`src/rtl/dbus_mem_ctrl.sv`:
```
// dbus_mem_ctrl: MEM-stage data-bus sequencer.
//   Takes one load/store request at a time from the pipeline, rejects misaligned
//   accesses, drives a latched request onto dreq_* and stalls the pipeline until
//   the bus completes. The raw 64-bit read beat and the low address bits go to
//   writeback. Also keeps a saturating count of stalled cycles.
// Ports:
//   clk, reset                  clock, asynchronous active-high reset
//   req_*                       MEM-stage request (held stable while stall=1)
//   flush                       squash the current request
//   stall, misalign             pipeline hold / misaligned reject (combinational)
//   resp_valid/rdata/addr_low   completion pulse, raw read beat, latched addr[2:0]
//   dreq_*                      bus request (driven from latched registers only)
//   dresp_addr_ok/data_ok/data  bus handshake and read data
//   stall_cycles                saturating count of cycles with stall=1
module dbus_mem_ctrl #(
  parameter int unsigned ADDR_W = 64,
  parameter int unsigned CNT_W  = 32
) (
  input  logic              clk,
  input  logic              reset,
  input  logic              req_valid,
  input  logic              req_write,
  input  logic [ADDR_W-1:0] req_addr,
  input  logic [2:0]        req_size,
  input  logic [63:0]       req_wdata,
  input  logic              flush,
  output logic              stall,
  output logic              misalign,
  output logic              resp_valid,
  output logic [63:0]       resp_rdata,
  output logic [2:0]        resp_addr_low,
  output logic              dreq_valid,
  output logic [ADDR_W-1:0] dreq_addr,
  output logic [2:0]        dreq_size,
  output logic [7:0]        dreq_strobe,
  output logic [63:0]       dreq_data,
  input  logic              dresp_addr_ok,
  input  logic              dresp_data_ok,
  input  logic [63:0]       dresp_data,
  output logic [CNT_W-1:0]  stall_cycles
);

  typedef enum logic [1:0] {StIdle, StReq, StWait, StDone} state_e;

  state_e            state_q;
  logic [ADDR_W-1:0] addr_q;
  logic [2:0]        size_q;
  logic [7:0]        strobe_q;
  logic [63:0]       data_q;
  logic [2:0]        addr_low_q;
  logic [63:0]       rdata_q;
  logic              squash_q;
  logic [CNT_W-1:0]  cnt_q;

  logic              misaligned;
  logic              accept;
  logic [7:0]        strobe_base;
  logic [7:0]        strobe_new;
  logic [63:0]       data_new;

  // Size decode: byte mask before lane shift, and alignment check.
  always_comb begin
    strobe_base = 8'h00;
    misaligned  = 1'b0;
    case (req_size)
      3'd0: strobe_base = 8'h01;
      3'd1: begin
        strobe_base = 8'h03;
        misaligned  = req_addr[0];
      end
      3'd2: begin
        strobe_base = 8'h0F;
        misaligned  = |req_addr[1:0];
      end
      3'd3: begin
        strobe_base = 8'hFF;
        misaligned  = |req_addr[2:0];
      end
      default: ;
    endcase
  end

  assign strobe_new = req_write ? (strobe_base << req_addr[2:0]) : 8'h00;
  assign data_new   = req_wdata << {req_addr[2:0], 3'b000};

  assign accept   = (state_q == StIdle) && req_valid && !misaligned && !flush;
  assign misalign = (state_q == StIdle) && req_valid && misaligned;
  // Stall covers the accept cycle and the whole bus handshake; DONE releases it.
  assign stall    = accept || (state_q == StReq) || (state_q == StWait);

  always_ff @(posedge clk or posedge reset) begin
    if (reset) begin
      state_q    <= StIdle;
      addr_q     <= '0;
      size_q     <= '0;
      strobe_q   <= '0;
      data_q     <= '0;
      addr_low_q <= '0;
      rdata_q    <= '0;
      squash_q   <= 1'b0;
      cnt_q      <= '0;
    end else begin
      if (stall && (cnt_q != {CNT_W{1'b1}})) begin
        cnt_q <= cnt_q + {{(CNT_W-1){1'b0}}, 1'b1};
      end
      unique case (state_q)
        StIdle: begin
          if (accept) begin
            addr_q     <= req_addr;
            size_q     <= req_size;
            strobe_q   <= strobe_new;
            data_q     <= data_new;
            addr_low_q <= req_addr[2:0];
            state_q    <= StReq;
          end
        end
        StReq: begin
          // The bus handshake is never abandoned; a flush only suppresses the response.
          if (flush) squash_q <= 1'b1;
          // data_ok without addr_ok counts as both.
          if (dresp_data_ok) begin
            rdata_q <= dresp_data;
            state_q <= StDone;
          end else if (dresp_addr_ok) begin
            state_q <= StWait;
          end
        end
        StWait: begin
          if (flush) squash_q <= 1'b1;
          if (dresp_data_ok) begin
            rdata_q <= dresp_data;
            state_q <= StDone;
          end
        end
        StDone: begin
          squash_q <= 1'b0;
          state_q  <= StIdle;
        end
        default: state_q <= StIdle;
      endcase
    end
  end

  assign resp_valid    = (state_q == StDone) && !squash_q;
  assign resp_rdata    = rdata_q;
  assign resp_addr_low = addr_low_q;
  assign dreq_valid    = (state_q == StReq);
  assign dreq_addr     = addr_q;
  assign dreq_size     = size_q;
  assign dreq_strobe   = strobe_q;
  assign dreq_data     = data_q;
  assign stall_cycles  = cnt_q;

endmodule

```
`config.mk`:
```
export PLATFORM = ihp-sg13g2
export DESIGN_NAME = dbus_mem_ctrl
export DESIGN_NICKNAME = d
export VERILOG_FILES = /design/src/rtl/dbus_mem_ctrl.sv
export SDC_FILE = /design/constraint.sdc
export NUM_CORES = 1
export LEC_CHECK = 0
export ABC_AREA = 1
export BUFFER_PORTS_ARGS = -buffer_cell sg13g2_buf_2
export CAP_MARGIN = 20
export CORE_MARGIN = 20
export CORE_UTILIZATION = 45
export DETAILED_ROUTE_END_ITERATION = 12
export PLACE_DENSITY = 0.77
export SYNTH_ARGS = -nofsm -noshare
export SYNTH_HDL_FRONTEND = slang
export SYNTH_SLANG_ARGS = --single-unit
```
`constraint.sdc`:
```
create_clock -name clk -period 4.8 [get_ports clk]
set_input_delay 0.72 -clock clk [delete_from_list [all_inputs] [get_ports clk]]
set_output_delay 0.72 -clock clk [all_outputs]
set_load 0.02 [all_outputs]
```
==> results of run 1 <==
==> flip-flops by register name, indices dropped and copies added, names as in the netlist <==
signal        count
dreq_data        64
dreq_strobe       8
state_q           2
squash_q          1
dreq_addr        64
resp_rdata       64
dreq_size         3
stall_cycles     32
==> cell families (layout without fill, tap and decap cells) <==
| group | after synthesis | count (layout) |
|---|---|---|
| AND/OR/NAND/NOR | 307 | 307 |
| flip-flops | 238 | 238 |
| AO/OA/AOI/OAI | 191 | 191 |
| multiplexers | 161 | 161 |
| buffers and inverters | 123 | 670 |
| XOR/XNOR | 26 | 26 |
==> power by group <==
group          internal [W]  switching (W)
sequential          0.00382       0.000302
clock               0.00111       0.000581
combinational       0.00100        0.00127
==> worst register-to-register path: cells and delay by family (launching register included) <==
| family | cells | stage delay (ns) |
|---|---|---|
| AO/OA/AOI/OAI | 1 | 0.05 |
| buffers and inverters | 4 | 0.69 |
| AND/OR/NAND/NOR | 13 | 2.18 |
| flip-flops | 1 | 0.24 |
==> cells in the final DEF, fill, tap and decap left out <==
master and instances:
buf_2 444, dfrbpq_1 238, mux2_1 161, nand2_1 140
buf_1 133, o21ai_1 98, inv_1 49, nand3_1 46
a21oi_1 43, nor3_1 43, a21o_1 34, buf_16 32
nor2_1 30, nand2b_1 29, xnor2_1 23, a22oi_1 16
nand4_1 9, buf_8 9, nor3_2 5, inv_2 3
xor2_1 3, and3_1 2, nand2_2 2, and2_1 1
==> worst min-delay path by stage <==
stage,to,slack [ns],cells after the start
floorplan,squash_q,0.26,1
global placement,squash_q,0.27,1
detailed placement,squash_q,0.28,2
CTS,squash_q,0.29,2
global route,dreq_size[2],0.30,2
finish,squash_q,0.28,2
==> final cells by class <==
type,count,area [sq um],share of cell area [%]
sequential,238,11700,44.3
clock inverter,1,7.26,0.0276
inverter,51,281,1.07
timing repair buffer,577,4990,19.0
clock buffer,41,1660,6.32
multi-input combinational,685,7720,29.3
==> stage by stage <==
stage / instances / setup WS [ns]
finish: 1593 / 1.53
global route: 1593 / 1.20
CTS: 1593 / 1.55
detailed placement: 1551 / 1.59
global placement: 1551 / 1.80
floorplan: 1046 / 1.83
==> metal layers <==
layer | share of wire (%) | wire length [um] | up-vias | track usage, %
Metal5 | 0 | 0 | - | 0
Metal4 | 2.4 | 1320 | 0 | 0.243
Metal3 | 45 | 24500 | 202 | 17.2
Metal2 | 53 | 28700 | 4567 | 27.0
Metal1 | - | - | 4874 | -
==> qor.csv, run 1 <==
metric,value,unit
critical path launch point,stall_cycles[0],
Starting DRT DRC Count,461,
CP cell instances,nand3_1 -> nor3_2 -> nand4_1 -> nor3_2 -> nand4_1 -> nor3_2 -> nand4_1 -> nor3_2 -> nand4_1 -> nor3_2 -> nand2_2 -> nand2_2 -> buf_1 -> buf_1 -> buf_1 -> buf_1 -> nand2_1 -> o21ai_1,
final setup fails,0,
peak supply drop,7370,uV
# fillers,2289,
main area contributors after synthesis,"dfrbpq_1, mux2_1, nand2_1, o21ai_1, buf_1",
"Arr. time, crit path",3.43,ns
Worst Hold Class,register to register,
# H-tree levels,3,
RePlAce Congestion,0.649,
Final period util,68.2,%
antenna-violating nets left,0,
total CTS buffers,39,
core area,44100,sq um
first-pass GRT wire length,79.7,mm
buffer count from post-CTS setup fixing,0,
DRC Markers,0,
clk buf depth,3,
Yosys top cell by area,dfrbpq_1,
worst reg-to-reg path cell count,18,
final layout net count,1794,
post-synthesis xor/xnor area fraction,1.85,%
Routed Wire Length,54.5,mm
CP bufs+invs,4,
vias in the first global route,10100,
Antenna Cells,0,
crit path to,stall_cycles[2],
largest family of logic cells by synthesized area,multiplexers,
"Hold Violations, Final",0,
Clock transition at path regs,0.03,ns
RSZ-0062 raised after global routing,false,
Placed Area,24700,sq um
io pins,444,
delay of the slowest critical-path stage,0.25,ns
mux share of post-synthesis cell area,14.3,%
Crit Path Class,register to register,
post-synthesis sequential area ratio,57.2,%
CP startpoint kind,register,
Critical R2R Launch,stall_cycles[0],
instance count on the critical path,18,
max_cap viols,0,
fmax,305,MHz
crit path time final,3.27,ns
critical path endpoint category,register,
max-fanout violation count,0,
"Cell Area, Synth",20400,sq um
syn_area_per_cell,19.5,sq um
Tot GR Track Use,10.9,%
critical path's top delay family,simple AND/OR/NAND/NOR gates,
area growth from synthesis to layout,29.3,%
TritonRoute pass-1 iters,4,
Site Rows,55,
Die Span X,253,um
simple-gate area share of the yosys netlist,12.5,%
slowest CP cell,nand4_1,
Initial Utilization,46.2,%
"Clk Latency, worst-skew pair",0.29,ns
most frequent cell after synthesis,dfrbpq_1,
share of post-route cells with drive strength above 1,31.1,%
PnR Total Power,0.00809,W
largest net degree at the start of global routing,9,
top-area cell type share of the netlist area,57.2,%
setup_tns,0,ns
Ys Warns,1,
Die ar.,63900,sq um
Leak,1300,nW
compound-cell area share of the yosys netlist,9.25,%
CTS Hold Bufs,0,
ys flop type,dfrbpq_1,
post-synth cell types,23,
Detail Placement HPWL,45.1,mm
"Max FO, Critical Path",8,
TritonCTS clock tree,built,
Final Cell Area,26300,sq um
Hold WS,0.285,ns
R2R Setup Slk,1.53,ns
final slew viol count,0,
utilization after layout,59.7,%
PortBufs,443,
#FFs+latches synth,238,
outcome,"finished, final reports clean",
CTS resizes,0,
critical path's most frequent cell,nor3_2,
total number of vias,9643,
Mapped Cells,1046,
initial antenna violation count,0,
Pwr per Cell Area,307,nW/um^2
post-synth net total,1248,
CP required,4.96,ns
Vias/cell,6.05,
Reg2Reg Capture Point,stall_cycles[2],
Hold Startpoint,squash_q,
CTS sink cnt,238,
gr ovfl total,0,
CTS Root Cell,buf_8,
drt wl/cell,34.2,um
Worst Tran Pin Value,0.459,ns
top cells by instance count after synthesis,"dfrbpq_1, mux2_1, nand2_1, o21ai_1, buf_1",
die height,253,um
Worst slew margin,81.7,%
# Taps,0,
skew final,0.00614,ns
Power figures use the tool's default switching activity.
==> inputs of run 2 (changes only) <==
==> constraint.sdc (replaced) <==
create_clock -name clk -period 2.8 [get_ports clk]
set_input_delay 0.42 -clock clk [delete_from_list [all_inputs] [get_ports clk]]
set_output_delay 0.42 -clock clk [all_outputs]
set_load 0.02 [all_outputs]
==> run 2 against run 1 <==
  * Die area did not move
  * Critical path type unchanged
  * Clock power rose by 72%
  * Worst hold slack improved by 0.0061 ns
  * Largest cell class unchanged
  * Global-route usage rose by 0.095 points
  * Largest power group unchanged
  * Sequential share of layout area fell by 0.27 points
==> qor.csv, run 2 (same netlist as run 1, synthesis figures left out) <==
metric,value,unit,change
Multi-input gate area,7720,sq um,unchanged
Seq. cell area,11700,sq um,unchanged
Metal4 WL post-DR,891,um,-32%
Final Non-Filler Cells,1611,,+1.1%
gr ovfl total,0,,unchanged
clk buf depth,3,,unchanged
Leak,1310,nW,+0.54%
Worst Tran Pin Value,0.416,ns,-0.0429 ns
CP startpoint kind,register,,
Die ar.,63900,sq um,unchanged
Inst Count DP,1560,,+0.58%
P_int,0.0102,W,+72%
peak supply drop,9250,uV,+26%
DRC Markers,0,,unchanged
Crit Path Class,register to register,,
"Arr. time, crit path",2.77,ns,-0.66 ns
crit path time final,2.61,ns,-0.661 ns
total CTS buffers,39,,unchanged
Die Span X,253,um,unchanged
io pins,444,,unchanged
outcome,"finished, final reports clean",,
CTS sink cnt,238,,unchanged
final slew viol count,0,,unchanged
# H-tree levels,3,,unchanged
fmax,383,MHz,+25%
Antenna Cells,0,,unchanged
area growth from synthesis to layout,30.0,%,
"Hold Violations, Final",0,,unchanged
drt wl/cell,34.2,um,about the same
Worst Hold Class,register to register,,
# fillers,2227,,-2.7%
antenna-violating nets left,0,,unchanged
CP bufs+invs,2,,-2
Tot GR Track Use,10.9,%,+0.095 points
Site Rows,55,,unchanged
skew final,0.00670,ns,+0.000558 ns
final setup fails,0,,unchanged
CTS Hold Bufs,0,,unchanged
Starting DRT DRC Count,571,,+24%
DR top layer,Metal5,,
Worst slew margin,83.4,%,+1.7 points
die height,253,um,unchanged
critical path's most frequent cell,nor3_2,,
core area,44100,sq um,unchanged
utilization after layout,60.1,%,+0.36 points
initial antenna violation count,0,,unchanged
switching power,0.00373,W,+73%
RePlAce Congestion,0.646,,-0.46%
Logic pwr share,28.3,%,+0.2 points
WL Metal2,29.4,mm,+2.6%
largest net degree at the start of global routing,9,,unchanged
final layout net count,1812,,+1.0%
# Taps,0,,unchanged
slowest CP cell,nand4_1,,
first-pass GRT wire length,80.1,mm,+0.50%
CP required,2.95,ns,-2.01 ns
"commonest non-fill, non-tap cell in the layout",buf_2,,
Routed Wire Length,55.2,mm,+1.2%
vias in the first global route,10000,,-0.55%
RSZ-0062 raised after global routing,true,,
Clock transition at path regs,0.03,ns,about the same
max-fanout violation count,0,,unchanged
Pwr per Cell Area,526,nW/um^2,+71%
power share of the clock group,20.8,%,about the same
critical path endpoint category,register,,
CTS Root Cell,buf_8,,
Detail Placement HPWL,45.1,mm,about the same
critical path's top delay family,simple AND/OR/NAND/NOR gates,,
Final period util,93.3,%,+25 points
sw frac,26.7,%,+0.13 points
Hold WS,0.291,ns,+0.00606 ns
setup_tns,0,ns,unchanged
Initial Utilization,46.2,%,unchanged
TritonCTS clock tree,built,,
PnR Total Power,0.0139,W,+72%
max_cap viols,0,,unchanged
PortBufs,443,,unchanged
"Clk Latency, worst-skew pair",0.29,ns,about the same
"leading cell types in the layout, fill and taps excluded","buf_2, dfrbpq_1, mux2_1",,
"Max FO, Critical Path",8,,unchanged
sequential share of power,50.9,%,about the same
total number of vias,9757,,+1.2%
share of post-route cells with drive strength above 1,31.2,%,+0.15 points
routed wl Metal3,24.8,mm,+1.4%
Vias/cell,6.06,,about the same
TritonRoute pass-1 iters,5,,+1
CP cell instances,nand3_1 -> nor3_2 -> nand4_1 -> nor3_2 -> nand4_1 -> nor3_2 -> nand4_1 -> nor3_2 -> nand4_1 -> nor3_2 -> nand2_2 -> nand2_2 -> buf_1 -> buf_2 -> nand2_1 -> o21ai_1,,
delay of the slowest critical-path stage,0.23,ns,-0.02 ns
## run 2: final cells by class
type	instances	area share [%]
Clock buffer	41	6.28
Clock inverter	1	0.0274
Inverter	51	1.06
Multi-Input combinational cell	685	29.2
Sequential cell	238	44.0
Timing Repair Buffer	595	19.5
## run 2: path summary, 6_finish.rpt
| check | slack, ns | to | cells after the start | startpoint |
|---|---|---|---|---|
| worst max-delay path | 0.19 | stall_cycles[15] | 16 | stall_cycles[1] |
| worst min-delay path | 0.29 | squash_q | 1 | state_q[0] |
| worst max register to register | 0.19 | stall_cycles[15] | 16 | stall_cycles[1] |
| worst min register to register | 0.29 | squash_q | 1 | state_q[0] |
| max in group asynchronous | 1.51 | dreq_addr[51] | 6 | reset |
| min in group asynchronous | 0.50 | resp_rdata[15] | 3 | reset |
## run 2: power by group through the flow
stage	registers (W)	logic [W]	clock network [W]
finish	0.00710	0.00394	0.00290
global route	0.00720	0.00418	0.00303
CTS	0.00710	0.00396	0.00291
detailed placement	0.00711	0.00390	0
global placement	0.00706	0.00388	0
floorplan	0.00780	0.00156	0
## run 2: metal layers
layer / vias to the layer above / track usage [%]
Metal5: - / 0
Metal4: 2 / 0.0541
Metal3: 162 / 17.6
Metal2: 4690 / 27.2
Metal1: 4903 / -
## run 2: repair_timing
item	in CTS	in global routing
resized for setup	0	2
pin swaps	0	5
endpoints found under the setup margin	9	27
setup buffers	1	8
## run 2: per-stage QoR
stage / area, sq um / setup slack [ns]
floorplan: 20400 / 0.134
global placement: 24700 / 0.206
detailed placement: 24700 / -0.0313
CTS: 26400 / 0.0244
global route: 26500 / -0.0727
finish: 26500 / 0.187
==> inputs of run 3 (changes only) <==
--- a/config.mk
+++ b/config.mk
@@ -12,6 +12,7 @@
 export CORE_UTILIZATION = 45
 export DETAILED_ROUTE_END_ITERATION = 12
 export PLACE_DENSITY = 0.77
+export REMOVE_ABC_BUFFERS = 1
 export SYNTH_ARGS = -nofsm -noshare
 export SYNTH_HDL_FRONTEND = slang
 export SYNTH_SLANG_ARGS = --single-unit
==> run 3 against run 2 <==
  * Sequential share of layout area rose by 0.075 points
  * Combinational power fell by 2%
  * Wire length shrank 4.0%
  * Worst hold slack got worse by 0.0060 ns
  * Register-to-register slack lost 0.04 ns
  * Cell count shrank 0.56%
  * Power is 0.64% lower
  * Maximum frequency decreased by 1.7%
  * Die area unchanged
  * Sequential power about the same
  * Critical path depth did not move
  * Largest cell class unchanged
  * Highest routed layer unchanged
==> qor.csv, run 3 (same netlist as run 1, synthesis figures left out) <==
metric,value,unit,change
largest net degree at the start of global routing,9,,unchanged
"commonest non-fill, non-tap cell in the layout",buf_2,,
share of post-route cells with drive strength above 1,31.4,%,+0.18 points
critical path launch point,stall_cycles[0],,
critical path endpoint category,register,,
P_int,0.0102,W,about the same
TritonRoute pass-1 iters,4,,-1
peak supply drop,6910,uV,-25%
Final period util,94.9,%,+1.6 points
# H-tree levels,3,,unchanged
final layout net count,1803,,-0.50%
sw frac,26.3,%,-0.42 points
DR top layer,Metal5,,
Reg2Reg Capture Point,stall_cycles[21],,
delay of the slowest critical-path stage,0.23,ns,about the same
max-fanout violation count,0,,unchanged
setup_tns,0,ns,unchanged
switching power,0.00364,W,-2.2%
gr ovfl total,0,,unchanged
# Taps,0,,unchanged
final setup fails,0,,unchanged
Hold WS,0.285,ns,-0.00599 ns
Die ar.,63900,sq um,unchanged
Vias/cell,6.03,,-0.37%
first-pass GRT wire length,77.7,mm,-3.0%
Metal4 WL post-DR,1.37,mm,+54%
max_cap viols,0,,unchanged
skew final,0.00730,ns,+0.000599 ns
WL Metal2,27.1,mm,-8.0%
"Arr. time, crit path",2.82,ns,+0.05 ns
DRC Markers,0,,unchanged
worst reg-to-reg path cell count,16,,unchanged
PnR Total Power,0.0138,W,-0.64%
PortBufs,443,,unchanged
sequential share of power,51.1,%,+0.2 points
fmax,376,MHz,-1.7%
crit path to,stall_cycles[21],,
Antenna Cells,0,,unchanged
Worst slew margin,76.2,%,-7.2 points
CP cell instances,nand3_1 -> nor3_2 -> nand4_1 -> nor3_2 -> nand4_1 -> nor3_2 -> nand4_1 -> nor3_2 -> nand4_1 -> nor3_2 -> nand2_2 -> nand2_2 -> buf_2 -> buf_1 -> nand2_1 -> o21ai_1,,
CTS Hold Bufs,0,,unchanged
Crit Path Class,register to register,,
Routed Wire Length,53.0,mm,-4.0%
"Hold Violations, Final",0,,unchanged
slowest CP cell,dfrbpq_1,,
CTS sink cnt,238,,unchanged
die height,253,um,unchanged
initial antenna violation count,0,,unchanged
TritonCTS clock tree,built,,
Initial Utilization,46.2,%,unchanged
Leak,1310,nW,about the same
total CTS buffers,39,,unchanged
Critical R2R Launch,stall_cycles[0],,
CP bufs+invs,2,,unchanged
power share of the clock group,20.8,%,about the same
"Max FO, Critical Path",8,,unchanged
critical path's top delay family,simple AND/OR/NAND/NOR gates,,
vias in the first global route,9993,,-0.48%
"leading cell types in the layout, fill and taps excluded","buf_2, dfrbpq_1, mux2_1",,
io pins,444,,unchanged
clk buf depth,3,,unchanged
Clock transition at path regs,0.03,ns,about the same
R2R Setup Slk,0.14,ns,-0.04 ns
Die Span X,253,um,unchanged
antenna-violating nets left,0,,unchanged
Logic pwr share,28.0,%,-0.3 points
Worst Hold Class,register to register,,
crit path time final,2.66,ns,+0.0446 ns
Worst Tran Pin Value,0.598,ns,+0.181 ns
routed wl Metal3,24.5,mm,-1.2%
area growth from synthesis to layout,29.8,%,
Tot GR Track Use,10.6,%,-0.37 points
instance count on the critical path,16,,unchanged
RePlAce Congestion,0.648,,+0.42%
critical path's most frequent cell,nor3_2,,
CTS Root Cell,buf_8,,
CP required,2.96,ns,about the same
drt wl/cell,33.1,um,-3.4%
Pwr per Cell Area,523,nW/um^2,-0.47%
Starting DRT DRC Count,689,,+21%
"Clk Latency, worst-skew pair",0.29,ns,about the same
total number of vias,9667,,-0.92%
Site Rows,55,,unchanged
Detail Placement HPWL,43.7,mm,-3.1%
outcome,"finished, final reports clean",,
core area,44100,sq um,unchanged
CP startpoint kind,register,,
final slew viol count,0,,unchanged
[run 3: power by group through the flow]
| stage | Sequential (W) | Combinational, W | Clock [W] |
|---|---|---|---|
| 2_1_floorplan | 0.00785 | 0.00149 | 0 |
| 3_3_place_gp | 0.00707 | 0.00383 | 0 |
| 3_5_place_dp | 0.00709 | 0.00389 | 0 |
| 4_1_cts | 0.00709 | 0.00390 | 0.00290 |
| 5_1_grt | 0.00719 | 0.00413 | 0.00302 |
| 6_report | 0.00708 | 0.00388 | 0.00288 |
[run 3: worst min path at each step]
stage                         startpoint        endpoint  slack [ns]  cells past startpoint
after floorplan               state_q[0]        squash_q        0.26                      1
after global placement        state_q[0]        squash_q        0.27                      1
after detailed placement      state_q[0]        squash_q        0.28                      1
after CTS                     state_q[0]        squash_q        0.28                      1
after global routing      dresp_data[50]  resp_rdata[50]        0.29                      2
final                         state_q[0]        squash_q        0.28                      1
[run 3: what timing repair did]
item | CTS | global route
gates resized for setup | 0 | 1
setup buffers | 0 | 7
endpoints found under the setup margin | 0 | 27
[run 3: area by class of cell]
type                            instances  area [sq um]
Multi-Input combinational cell        685          7730
Timing Repair Buffer                  586          5100
Inverter                               51           279
Clock buffer                           41          1660
Sequential cell                       238         11700
Clock inverter                          1          7.26
Fill cell                            2209         17700
[run 3: metal layers]
metal | up-vias | global-route usage, %
Metal5 | - | 0
Metal4 | 2 | 0.0135
Metal3 | 201 | 17.5
Metal2 | 4570 | 25.7
Metal1 | 4894 | -
[run 3: stage by stage]
step	setup WS (ns)	utilization, %	std cells	area [sq um]
2_1_floorplan	-3.39	-	974	19700
3_3_place_gp	0.226	56.0	1553	24700
3_5_place_dp	0.113	56.0	1553	24700
4_1_cts	0.106	59.8	1595	26400
5_1_grt	-0.0471	60.0	1602	26400
6_report	0.142	60.0	1602	26400
[run 3: worst reg2reg max path: cells and delay by family (launching register included)]
kind	cells	stage delay, ns
DFF	1	0.23
buffers and inverters	2	0.27
AOI/OAI and AO/OA	1	0.04
and+or+nand+nor	13	1.99
